--- config.mk ---
export PLATFORM = asap7
export DESIGN_NAME = shot_possession_ctrl
export DESIGN_NICKNAME = d
export VERILOG_FILES = /design/src/rtl/shot_possession_ctrl.sv
export SDC_FILE = /design/constraint.sdc
export NUM_CORES = 1
export LEC_CHECK = 0
export BUFFER_PORTS_ARGS = -buffer_cell BUFx2_ASAP7_75t_R
export CORE_ASPECT_RATIO = 1.5
export CORE_UTILIZATION = 55
export CORNER = TC
export DETAILED_ROUTE_END_ITERATION = 10
export PLACE_DENSITY_LB_ADDON = 0.3
export SLEW_MARGIN = 25
export SYNTH_ARGS = -nofsm -noshare
export SYNTH_HDL_FRONTEND = slang
export SYNTH_SLANG_ARGS = --single-unit
--- constraint.sdc ---
# times in ps, capacitances in fF
create_clock -name clk -period 720 [get_ports clk]
set_input_delay 216 -clock clk [delete_from_list [all_inputs] [get_ports clk]]
set_output_delay 216 -clock clk [all_outputs]
set_load 0.5 [all_outputs]
--- src/rtl/shot_possession_ctrl.sv ---
// Game-side controller for the shot clock: drives the shoot level, scores made shots,
// counts shot-clock violations per team and ends the game after MAX_POSS possessions.
module shot_possession_ctrl #(
    parameter int GAP_CYC  = 3,
    parameter int POINTS   = 2,
    parameter int MAX_POSS = 8,
    parameter int SCORE_W  = 8
) (
    input  logic               clk,
    input  logic               rst,
    input  logic               start,
    input  logic               score_btn,
    input  logic               miss_btn,
    input  logic [3:0]         count,
    input  logic               buzz,
    output logic               shoot,
    output logic               possession,
    output logic [SCORE_W-1:0] score_a,
    output logic [SCORE_W-1:0] score_b,
    output logic [3:0]         viol_a,
    output logic [3:0]         viol_b,
    output logic [3:0]         last_count,
    output logic [7:0]         poss_num,
    output logic               done
);

    localparam int GW = (GAP_CYC > 1) ? $clog2(GAP_CYC) : 1;
    localparam logic [GW-1:0] GAP_LAST = GW'(GAP_CYC - 1);
    localparam logic [7:0] POSS_LAST = 8'(MAX_POSS);
    // Points are clamped to the score range so the sum below can never wrap past the carry bit.
    localparam logic [SCORE_W:0] PTS_W =
        (SCORE_W + 1)'((POINTS >= (1 << SCORE_W)) ? ((1 << SCORE_W) - 1) : POINTS);

    typedef enum logic [1:0] {IDLE, GAP, LIVE, DONE} state_t;

    state_t             state_q, state_d;
    logic [GW-1:0]      gap_q, gap_d;
    logic               start_q, score_q, miss_q, buzz_q;
    logic               shoot_q, shoot_d, possession_q, possession_d, done_q, done_d;
    logic [SCORE_W-1:0] score_a_q, score_a_d, score_b_q, score_b_d;
    logic [3:0]         viol_a_q, viol_a_d, viol_b_q, viol_b_d;
    logic [3:0]         last_count_q, last_count_d;
    logic [7:0]         poss_num_q, poss_num_d;
    logic               start_edge, score_edge, miss_edge, buzz_edge, end_poss;

    function automatic logic [SCORE_W-1:0] sat_add(input logic [SCORE_W-1:0] a);
        logic [SCORE_W:0] s;
        s = {1'b0, a} + PTS_W;
        return s[SCORE_W] ? {SCORE_W{1'b1}} : s[SCORE_W-1:0];
    endfunction

    function automatic logic [3:0] sat_inc(input logic [3:0] v);
        return (v == 4'hF) ? v : v + 4'd1;
    endfunction

    assign start_edge = start & ~start_q;
    assign score_edge = score_btn & ~score_q;
    assign miss_edge  = miss_btn & ~miss_q;
    assign buzz_edge  = buzz & ~buzz_q;

    always_comb begin
        state_d      = state_q;
        gap_d        = gap_q;
        possession_d = possession_q;
        score_a_d    = score_a_q;
        score_b_d    = score_b_q;
        viol_a_d     = viol_a_q;
        viol_b_d     = viol_b_q;
        last_count_d = last_count_q;
        poss_num_d   = poss_num_q;
        end_poss     = 1'b0;

        case (state_q)
            IDLE, DONE: begin
                if (start_edge) begin
                    state_d      = GAP;
                    gap_d        = '0;
                    possession_d = 1'b0;
                    score_a_d    = '0;
                    score_b_d    = '0;
                    viol_a_d     = '0;
                    viol_b_d     = '0;
                    last_count_d = '0;
                    poss_num_d   = '0;
                end
            end
            GAP: begin
                if (gap_q == GAP_LAST) begin
                    gap_d   = '0;
                    state_d = LIVE;
                end else begin
                    gap_d = gap_q + 1'b1;
                end
            end
            LIVE: begin
                // Only the highest-priority edge acts; the rest are dropped, not queued.
                if (score_edge) begin
                    if (possession_q) score_b_d = sat_add(score_b_q);
                    else              score_a_d = sat_add(score_a_q);
                    last_count_d = count;
                    end_poss     = 1'b1;
                end else if (buzz_edge) begin
                    if (possession_q) viol_b_d = sat_inc(viol_b_q);
                    else              viol_a_d = sat_inc(viol_a_q);
                    end_poss = 1'b1;
                end else if (miss_edge) begin
                    end_poss = 1'b1;
                end
                if (end_poss) begin
                    possession_d = ~possession_q;
                    poss_num_d   = poss_num_q + 8'd1;
                    state_d      = (poss_num_d == POSS_LAST) ? DONE : GAP;
                end
            end
            default: state_d = IDLE;
        endcase

        shoot_d = (state_d == LIVE);
        done_d  = (state_d == DONE);
    end

    always_ff @(posedge clk) begin
        if (rst) begin
            state_q      <= IDLE;
            gap_q        <= '0;
            start_q      <= 1'b0;
            score_q      <= 1'b0;
            miss_q       <= 1'b0;
            buzz_q       <= 1'b0;
            shoot_q      <= 1'b0;
            possession_q <= 1'b0;
            done_q       <= 1'b0;
            score_a_q    <= '0;
            score_b_q    <= '0;
            viol_a_q     <= '0;
            viol_b_q     <= '0;
            last_count_q <= '0;
            poss_num_q   <= '0;
        end else begin
            state_q      <= state_d;
            gap_q        <= gap_d;
            start_q      <= start;
            score_q      <= score_btn;
            miss_q       <= miss_btn;
            buzz_q       <= buzz;
            shoot_q      <= shoot_d;
            possession_q <= possession_d;
            done_q       <= done_d;
            score_a_q    <= score_a_d;
            score_b_q    <= score_b_d;
            viol_a_q     <= viol_a_d;
            viol_b_q     <= viol_b_d;
            last_count_q <= last_count_d;
            poss_num_q   <= poss_num_d;
        end
    end

    assign shoot      = shoot_q;
    assign possession = possession_q;
    assign score_a    = score_a_q;
    assign score_b    = score_b_q;
    assign viol_a     = viol_a_q;
    assign viol_b     = viol_b_q;
    assign last_count = last_count_q;
    assign poss_num   = poss_num_q;
    assign done       = done_q;

endmodule

# Yosys cells after proc, flatten, opt, wreduce, memory -nomap -nowiden

Index checks and enable logic that the tools add are counted.

Flip-flop bits (word level): 47
Word-level logic and storage cells: 98
Bits of input ports: 10
Output and inout port bits: 39

Muxes and demuxes: 39
Equal/unequal tests: 18
Reductions and logical operators: 11
Bitwise logic cells: 9
Add/sub/neg operators: 6

Operators with widths:

| kind                  | number |
|---|---|
| $mux W8               | 8 |
| $pmux W8 S2           | 3 |
| $mux W4               | 10 |
| $pmux W4 S2           | 3 |
| $add A8 B2 Y9 const B | 2 |
| $ne A2 B2 Y1 const B  | 9 |
| $mux W2               | 6 |
| $reduce_and A6 Y1     | 2 |
| $eq A2 B2 Y1 const B  | 5 |
| $add A4 B1 Y4 const B | 2 |
| $add A8 B1 Y8 const B | 1 |
| $eq A4 B4 Y1 const B  | 2 |
| $eq A8 B4 Y1 const B  | 1 |
| $reduce_and A4 Y1     | 2 |
| $mux W1               | 6 |
| $pmux W2 S3           | 1 |
| $reduce_and A3 Y1     | 2 |
| $not A1 Y1            | 5 |
| $and A1 B1 Y1         | 4 |
| $pmux W2 S2           | 1 |
| $reduce_bool A2 Y1    | 2 |
| $add A2 B1 Y2 const B | 1 |
| $eq A2 B1 Y1 const B  | 1 |
| $logic_not A2 Y1      | 1 |
| other kinds (3)       | 3 |

# Logic depth before layout (Yosys ltp)

Gate-level depths: netlist of run 1.

Depth after elaboration: 9
Mapped depth: 7
Depth with buffers taken out: 5

# Worst setup path after synthesis of run 1

Ideal clock, no wire load.

Path type: in2reg
Start: in miss_btn
End: reg poss_num_q[2], in the netlist poss_num[2]
Stages: 5
Setup slack: 318.4 ps
Path buffers: 0
Required time: 705.2 ps
Arrival time: 386.8 ps
Library setup time: 14.8 ps
Path through: AO222x2 > AND3x1 > OR4x1 > OA211x2 > INVx2

Cells in the longest elaborated chain, start to end: 7

RTL lines:

| element                            | RTL line | text |
|---|---|---|
| start: declaration                 | 13       | `input logic miss_btn,` |
| $and A1 B1 Y1                      | 58       | `assign miss_edge = miss_btn & ~miss_q;` |
| $mux W1                            | 106      | `end else if (miss_edge) begin` |
| $mux W1                            | 102      | `end else if (buzz_edge) begin` |
| $mux W1                            | 97       | `if (score_edge) begin` |
| $mux W1                            | 73       | `case (state_q)` |
| $ne A2 B2 Y1 (no source line)      | --       |  |
| $reduce_and A3 Y1 (no source line) | --       |  |
| end signal: assignment             | 154      | `poss_num_q <= poss_num_d;` |
| end: declaration                   | 43       | `logic [7:0] poss_num_q, poss_num_d;` |

No other way between the ends. The select of a mux whose other input is x is not followed.
A chain may end at the register's enable or synchronous reset.

# Worst setup path after layout of run 1

Start: reg possession_q, in the netlist possession
End: out possession

RTL lines:

| element                  | RTL line | text |
|---|---|---|
| start: declaration       | 39       | `logic shoot_q, shoot_d, possession_q, possession_d, done_q, done_d;` |
| start signal: assignment | 147      | `possession_q <= possession_d;` |
| end: declaration         | 17       | `output logic possession,` |

No word-level cell between the ends.

==> results of run 1 <==
==> area by class of cell <==
class / instances / area (µm²)
fillers: 403 / 22.6
flip-flops and latches: 47 / 13.7
inverters: 50 / 2.29
well taps: 72 / 2.10
multi-input cells: 181 / 19.1
clock buffers: 7 / 0.685
clock inverters: 1 / 0.0729
repair buffers: 48 / 3.50
==> cells in the final DEF (no fill, tap or decap), types with 8 or more instances in the layout <==
| master | n |
|---|---|
| OR3x1 | 19 |
| BUFx2 | 53 |
| AO21x1 | 28 |
| AOI21x1 | 12 |
| OA211x2 | 8 |
| NAND2x1 | 11 |
| OR4x1 | 9 |
| NOR2x1 | 15 |
| OA21x2 | 15 |
| AO32x1 | 9 |
| AND2x2 | 11 |
| DFFHQNx1 | 47 |
| INVx1 | 47 |
==> stage by stage <==
step | setup WS [ps] | power [W] | util
2_1_floorplan | 318 | 0.0000935 | -
3_3_place_gp | 261 | 0.0000943 | 0.635
3_5_place_dp | 258 | 0.0000944 | 0.635
4_1_cts | 312 | 0.000132 | 0.647
5_1_grt | 305 | 0.000135 | 0.647
6_report | 314 | 0.000132 | 0.647
==> layer usage <==
metal	track usage	vias to the layer above	share of wire
M3	0.184	128	0.53
M5	0.0283	0	0.037
M7	0	-	0
M4	0.0275	25	0.079
M1	-	1090	-
M2	0.152	1440	0.36
M6	0	0	0
==> critical path: cells and delay by family (launching register included) <==
kind     cells  cell delay [ps]
buf+inv      2               48
flops        1               86
==> cell families after synthesis <==
logic type | count (synthesis)
compound gates | 85
xor+xnor | 2
buf+inv | 61
flops | 47
simple gates | 94
==> flip-flops by register name, summed over array words and instances, names as in the netlist <==
name        flops
miss_q          1
score_q         1
state_q         2
buzz_q          1
score_a         8
viol_b          4
shoot           1
poss_num        8
score_b         8
possession      1
viol_a          4
last_count      4
done            1
start_q         1
gap_q           2
==> report_power, final <==
| group | leakage [nW] | internal (W) | switching, W |
|---|---|---|---|
| Sequential | 10.3 | 0.0000774 | 0.00000125 |
| Clock | 0.861 | 0.0000160 | 0.0000248 |
| Combinational | 27.3 | 0.00000520 | 0.00000696 |
| Total | 38.5 | 0.0000986 | 0.0000330 |
==> final timing paths <==
path	start	endpoint	cells after the start
worst max-delay path	possession$_SDFFE_PP0P_	possession	2
worst min-delay path	score_a[0]$_SDFFE_PP0P_	score_a[0]$_SDFFE_PP0P_	1
worst min register to register	score_a[0]$_SDFFE_PP0P_	score_a[0]$_SDFFE_PP0P_	1
worst max register to register	state_q[0]$_SDFF_PP0_	last_count[3]$_SDFFE_PP0P_	4
==> metrics.yaml, run 1 <==
layout:
  final_cells: 406
  finalNetCount: 343
  drive_gt1_frac: 0.335
  areaGrowthSynthToFinish_pct: 14.3
  stdcell_area_um2: 41.4
  insertedDiodeCount: 0
power:
  p_leak_nw: 38.5
  powerDensity_nw_per_um2: 3180
  vdd_drop_max_uv: 1030
global_route:
  grt_pass1_vias: 2632
  gr-total-overflow: 0
  grt_max_degree: 30
  grt_pass1_wl_mm: 1.10
  groute.usage.overall: 0.0808
timing:
  setup_viol: 0
  clock.fmax_mhz: 2460
  hold_viol_final: 0
  max_slew_margin: 0.456
  slew_violations: 0
  fin_crit_sh: 0.564
  tightest_slew_ps: 174
  holdWs_ps: 52.2
  rsz0062_at_grt: "false"
  skew_ps: 5.61
  post-route-min-period_ps: 406
  fin_tns_setup_ps: 0
floorplanning:
  die_h_um: 11.9
  die-area_um2: 103
  chipWidth_um: 8.63
  core_area_um2: 64.0
  rows: 36
  num_io_pins: 49
  start_util: 0.566
cts:
  clk_pin_slew_worst_paths_ps: 41
  clkLatencyLatePin_ps: 57
  htree_levels: 2
  ctsHoldBuffers: 0
  cts_buffers: 5
  cts_setup_buffers: 0
  cts_tree: "built"
  cts_max_path_buffers: 2
  root_buffer: "BUFx2"
  cts-resized-gates: 0
  clock_sinks: 47
placed_design:
  portBuffers: 48
  globalplace.congestion: 0.533
  postPlaceCellArea_um2: 40.7
  place_inst: 398
  hpwl_um: 500
outcome:
  status: "completed"
synth:
  yosysWarnings: 1
  synth_top_area_share: 0.378
  synth.top_cells.by_area: "DFFHQNx1 (38%), AO21x1 (6.8%), INVx1 (5.7%)"
  yosys.area_share.adder: 0
  synth_comb_area_leader: "simple AND/OR/NAND/NOR gates"
  ys_types: 34
  synth_ff_type: "DFFHQNx1"
  synth-seq-cells: 47
  yosys-top-cells-count: "DFFHQNx1 (47), INVx1 (47), AO21x1 (28), OR3x1 (19)"
  synth-simple-area-share: 0.262
  ys_async_sr_fraction: 0
  ys_seq_area_frac: 0.378
  synth_area_leader_cell: "DFFHQNx1"
  synth_compound_area_frac: 0.256
  syn_area_um2: 36.2
  syn_area_per_cell_um2: 0.125
  syn_inst: 289
  synth_xor_area_frac: 0.00926
  synthesis.nets: 299
route:
  vias: 2683
  drt_iter0_markers: 54
  wl_m4_um: 52
  firstDrtPassIters: 3
  m2Wirelength_um: 233
  drc: 0
  wl_per_cell_um: 1.62
  dr_wl_m3_um: 345
  drt-total-wl_um: 656
  vias_per_cell: 6.61
  drtAntennaViolNets: 0
min_path:
  hp-class: "register to register"
critical_path:
  cp_slowest_stage_delay_ps: 86
  worst_ep_required_time_ps: 504
  path_cells: "INVx2, BUFx2"
  endpoint_kind: "primary output"
  reg2reg_slack_ps: 415
  arrival_ps: 190
  critPathLaunchType: "register"
  slowest_stage: "DFFHQNx1"
  critPathMaxFanout: 7
  critPathKind: "register to primary output"
flow_run:
  cap_violations: 0
No activity file was read; power rests on OpenSTA's default activity.
==> run 2, diff against run 1 <==
--- a/config.mk
+++ b/config.mk
@@ -7,7 +7,7 @@
 export LEC_CHECK = 0
 export BUFFER_PORTS_ARGS = -buffer_cell BUFx2_ASAP7_75t_R
 export CORE_ASPECT_RATIO = 1.5
-export CORE_UTILIZATION = 55
+export CORE_UTILIZATION = 51
 export CORNER = TC
 export DETAILED_ROUTE_END_ITERATION = 10
 export PLACE_DENSITY_LB_ADDON = 0.3
==> constraint.sdc (replaced) <==
# times in ps, capacitances in fF
create_clock -name clk -period 350 [get_ports clk]
set_input_delay 105 -clock clk [delete_from_list [all_inputs] [get_ports clk]]
set_output_delay 105 -clock clk [all_outputs]
set_load 0.5 [all_outputs]
==> metrics.yaml, run 2 (synthesis gave the netlist of run 1 again) <==
outcome:
  status: "completed"
cts:
  ctsHoldBuffers: 0  # unchanged
  cts_max_path_buffers: 2  # unchanged
  htree_levels: 2  # unchanged
  cts_tree: "built"
  cts_buffers: 5  # unchanged
  cts-resized-gates: 0  # unchanged
  clkLatencyLatePin_ps: 57  # about the same
  clock_sinks: 47  # unchanged
  cts_setup_buffers: 0  # unchanged
  clk_pin_slew_worst_paths_ps: 42  # about the same
  root_buffer: "BUFx2"
critical_path:
  arrival_ps: 192  # +2 ps
  endpoint_kind: "primary output"
  reg2reg_depth: 5  # +1
  r2r-end: "score_b[0]$_SDFFE_PP0P_"
  critPathMaxFanout: 7  # unchanged
  critPathCapture: "possession"
  critPathKind: "register to primary output"
  startpoint: "possession$_SDFFE_PP0P_"
  reg2reg_slack_ps: 65  # -350 ps
  critPathLaunchType: "register"
  r2r-start: "state_q[1]$_SDFF_PP0_"
  worst_ep_required_time_ps: 245  # -259 ps
timing:
  clock.fmax_mhz: 3370
  fin_crit_sh: 0.847
  rsz0062_at_grt: "false"
  skew_ps: 5.38  # -0.229 ps
  tightest_slew_ps: 145  # -29.4 ps
  hold_viol_final: 0  # unchanged
  fin_tns_setup_ps: 0  # unchanged
  setup_viol: 0  # unchanged
  post-route-min-period_ps: 297
  slew_violations: 0  # unchanged
  setup_ws_ps: 53.5  # -261 ps
  max_slew_margin: 0.547  # +0.0918
  holdWs_ps: 52.0  # -0.120 ps
layout:
  areaGrowthSynthToFinish_pct: 15.2
  drive_gt1_frac: 0.343  # +0.00787
  final_cell_mix: "BUFx2 (54), INVx1 (47), DFFHQNx1 (47)"
  fill_cells: 390  # -3.2%
  final_cells: 412  # +1.5%
  final_common_cell: "BUFx2"
  insertedDiodeCount: 0  # unchanged
  finalNetCount: 347  # +1.2%
route:
  vias_per_cell: 6.53  # -1.2%
  dr_wl_m3_um: 349  # +1.2%
  drtAntennaViolNets: 0  # unchanged
  drt_iter0_markers: 41  # -24%
  m2Wirelength_um: 246  # +5.6%
  drc: 0  # unchanged
  wl_per_cell_um: 1.63  # +1.1%
  firstDrtPassIters: 3  # unchanged
  wl_m4_um: 51  # -1.9%
  drt-total-wl_um: 673  # +2.6%
  vias: 2691  # +0.30%
power:
  p_sw_w: 0.0000673  # +100%
  pwr-share-comb: 0.101  # +0.008
  vdd_drop_max_uv: 1600  # +55%
  p_sw_frac: 0.253  # +0.00296
  clkPwrFrac: 0.294  # -0.016
  p_leak_nw: 38.9  # +0.93%
  intPower_w: 0.000198  # +100%
  power_w: 0.000266  # +100%
  seqPwrFrac: 0.605  # +0.007
  powerDensity_nw_per_um2: 6360  # +100%
placed_design:
  place_inst: 404  # +1.5%
  portBuffers: 48  # unchanged
  globalplace.congestion: 0.529  # -0.81%
  hpwl_um: 506  # +1.3%
  place_ws_ps: 27.0  # -230 ps
global_route:
  grt_pass1_vias: 2608  # -0.91%
  grt_max_degree: 23  # -23%
  grt_pass1_wl_mm: 1.12  # +1.4%
  groute.usage.overall: 0.0789  # -0.00194
  gr-total-overflow: 0  # unchanged
floorplanning:
  rows: 37  # +2.8%
  core_area_um2: 68.0  # +6.1%
  num_io_pins: 49  # unchanged
  start_util: 0.533  # -0.0328
  die_h_um: 12.3  # +3.2%
  die-area_um2: 109  # +6.3%
  chipWidth_um: 8.88  # +3.0%
min_path:
  hp-class: "register to register"
flow_run:
  cap_violations: 0  # unchanged
## run 2: cell types whose count changed in the layout (fill, tap and decap cells not counted), sizes merged
cell	change
INV	-1
BUF	+5
## run 2: worst min-delay path by stage
stage	cells past startpoint	endpoint	startpoint
floorplan	1	score_a[0]$_SDFFE_PP0P_	score_a[0]$_SDFFE_PP0P_
global placement	1	score_b[0]$_SDFFE_PP0P_	score_b[0]$_SDFFE_PP0P_
detailed placement	1	score_a[0]$_SDFFE_PP0P_	score_a[0]$_SDFFE_PP0P_
CTS	1	score_a[0]$_SDFFE_PP0P_	score_a[0]$_SDFFE_PP0P_
global route	1	score_a[0]$_SDFFE_PP0P_	score_a[0]$_SDFFE_PP0P_
finish	1	score_a[0]$_SDFFE_PP0P_	score_a[0]$_SDFFE_PP0P_
## run 2: layout make-up
cell class	count	area (µm²)	area share
multi-input combinational	181	19.1	0.457
sequential	47	13.7	0.328
timing repair buffer	52	3.85	0.0922
inverter	50	2.29	0.0548
tap	74	2.16	0.0517
clock buffer	8	0.671	0.0161
## run 2: metal layers
layer  vias to the layer above  track usage  share of wire
M7                           -            0              0
M6                           0            0              0
M5                           0       0.0310          0.037
M4                          24       0.0274          0.076
M3                         135        0.172           0.52
M2                        1433        0.152           0.37
M1                        1099            -              -
## run 2: power by group through the flow
stage	registers, W	clock network, W	logic [W]
floorplan	0.000168	0	0.0000244
global placement	0.000168	0	0.0000265
detailed placement	0.000168	0	0.0000267
CTS	0.000161	0.0000789	0.0000268
global route	0.000161	0.0000832	0.0000280
finish	0.000161	0.0000780	0.0000268
## run 2: stage by stage
stage	util	cell area [µm²]
after global placement	0.604	41.1
after CTS	0.614	41.7
after global routing	0.614	41.7
after floorplan	-	36.2
final	0.614	41.7
after detailed placement	0.604	41.1
## run 2: critical path, cell delays in order, from the launching register on
cell,delay (ps)
DFFHQNx1,85
INVx2,24
BUFx2,25
==> run 3, diff against run 2 <==
==> constraint.sdc (replaced) <==
# times in ps, capacitances in fF
create_clock -name clk -period 270 [get_ports clk]
set_input_delay 81 -clock clk [delete_from_list [all_inputs] [get_ports clk]]
set_output_delay 81 -clock clk [all_outputs]
set_load 0.5 [all_outputs]
==> metrics.yaml, run 3 (synthesis gave the netlist of run 1 again) <==
floorplanning:
  die-area_um2: 109  # unchanged
  rows: 37  # unchanged
  num_io_pins: 49  # unchanged
  core_area_um2: 68.0  # unchanged
  start_util: 0.533  # unchanged
  chipWidth_um: 8.88  # unchanged
  die_h_um: 12.3  # unchanged
layout:
  drive_gt1_frac: 0.385  # +0.0423
  final_util: 0.640  # +0.0260
  final_cell_mix: "BUFx2 (54), DFFHQNx1 (47), INVx1 (46)"
  finalNetCount: 369  # +6.3%
  final_common_cell: "BUFx2"
  insertedDiodeCount: 0  # unchanged
  areaGrowthSynthToFinish_pct: 20.1
  fill_cells: 413  # +5.9%
critical_path:
  r2r-start: "state_q[1]$_SDFF_PP0_"
  slowest_stage: "DFFHQNx1"
  path_delay_family: "buffers and inverters"
  reg2reg_slack_ps: 12  # -53 ps
  worst_ep_required_time_ps: 189  # -56 ps
  path_cells: "BUFx3, INVx1, BUFx2"
  critPathLaunchType: "register"
  critPathMaxFanout: 5  # -2
  endpoint_kind: "primary output"
  arrival_ps: 180  # -11 ps
  path_buf_inv: 3  # +1
  critPathKind: "register to primary output"
  startpoint: "viol_b[0]$_SDFFE_PP0P_"
  cp_slowest_stage_delay_ps: 61  # -24 ps
cts:
  cts_tree: "built"
  ctsHoldBuffers: 0  # unchanged
  clkLatencyLatePin_ps: 55  # -2 ps
  htree_levels: 2  # unchanged
  cts_max_path_buffers: 2  # unchanged
  root_buffer: "BUFx2"
  clk_pin_slew_worst_paths_ps: 38  # -4 ps
  cts_buffers: 5  # unchanged
  clock_sinks: 47  # unchanged
timing:
  slew_violations: 0  # unchanged
  tightest_slew_ps: 69.2  # -75.7 ps
  holdWs_ps: 40.7  # -11.3 ps
  max_slew_margin: 0.784  # +0.237
  clock.fmax_mhz: 3830
  skew_ps: 4.34  # -1.05 ps
  setup_ws_ps: 8.64  # -44.8 ps
  fin_crit_sh: 0.968
  setup_viol: 0  # unchanged
  hold_viol_final: 0  # unchanged
  post-route-min-period_ps: 261
route:
  drt_iter0_markers: 52  # +27%
  drc: 0  # unchanged
  drtAntennaViolNets: 0  # unchanged
  vias: 2716  # +0.93%
  wl_per_cell_um: 1.57  # -3.8%
  firstDrtPassIters: 3  # unchanged
  drt-total-wl_um: 679  # +0.89%
  vias_per_cell: 6.29  # -3.7%
power:
  p_sw_w: 0.0000830  # +23%
  pwr-share-comb: 0.115  # +0.014
  clkPwrFrac: 0.252  # -0.042
  intPower_w: 0.000246  # +24%
  vdd_drop_max_uv: 2560  # +60%
  p_sw_frac: 0.252  # -0.00148
  power_w: 0.000329  # +24%
  p_leak_nw: 42.6  # +9.6%
  powerDensity_nw_per_um2: 7570  # +19%
  seqPwrFrac: 0.633  # +0.028
min_path:
  hp-class: "primary input to register"
  min-delay-start: "miss_btn"
placed_design:
  globalplace.congestion: 0.551  # +4.1%
  portBuffers: 48  # unchanged
  place_ws_ps: -10.3  # -37.3 ps
  hpwl_um: 536  # +5.8%
global_route:
  gr-total-overflow: 0  # unchanged
  grt_pass1_vias: 2665  # +2.2%
  groute.usage.overall: 0.0795  # +0.000661
  grt_pass1_wl_mm: 1.15  # +3.1%
  grt_max_degree: 16  # -30%
flow_run:
  cap_violations: 0  # unchanged
outcome:
  status: "completed"
run 3: cell types whose count changed in the layout (fill, tap and decap cells not counted), sizes merged:
cell and change:
BUF +20
run 3: layout make-up:
class / count / area, µm² / area share
Multi-Input combinational cell: 181 / 19.1 / 0.440
Sequential cell: 47 / 13.7 / 0.315
Timing Repair Buffer: 74 / 5.77 / 0.133
Inverter: 50 / 2.30 / 0.0529
Tap cell: 74 / 2.16 / 0.0496
Clock buffer: 6 / 0.437 / 0.0101
run 3: worst register-to-register path, delay by kind of cell, from the launching register on:
family	cells	stage delay, ps
AO/OA/AOI/OAI	2	51
buffers and inverters	2	48
flip-flops	1	71
AND/OR/NAND/NOR	2	78
run 3: power groups by stage:
stage | sequential (W) | combinational [W] | clock, W
2_1_floorplan | 0.000218 | 0.0000317 | 0
5_1_grt | 0.000209 | 0.0000397 | 0.0000893
3_3_place_gp | 0.000218 | 0.0000375 | 0
4_1_cts | 0.000208 | 0.0000378 | 0.0000844
6_report | 0.000209 | 0.0000378 | 0.0000830
3_5_place_dp | 0.000218 | 0.0000378 | 0
run 3: worst paths after layout:
path | endpoint | depth (start not counted)
worst max register to register | viol_a[0]$_SDFFE_PP0P_ | 6
worst max-delay path | viol_b[0] | 3
worst min register to register | score_a[0]$_SDFFE_PP0P_ | 1
worst min-delay path | miss_q$_SDFF_PP0_ | 2
run 3: metrics by stage:
step | TNS (ps) | instances | area, µm²
floorplan | 0 | 289 | 36.2
global placement | -38.9 | 424 | 42.8
detailed placement | -53.1 | 424 | 42.8
CTS | 0 | 430 | 43.3
global route | -1.02 | 432 | 43.5
finish | 0 | 432 | 43.5
run 3: repair_timing:
item	CTS	global route
setup buffers	0	2
endpoints found under the hold margin	0	0
endpoints found under the setup margin	0	9
gates resized for setup	0	2
run 3: layer usage:
metal	vias up	wire, µm	track usage
M1	1140	-	-
M2	1431	252	0.158
M3	122	353	0.176
M4	23	49	0.0262
M5	0	23	0.0248
M6	0	0	0
M7	-	0	0
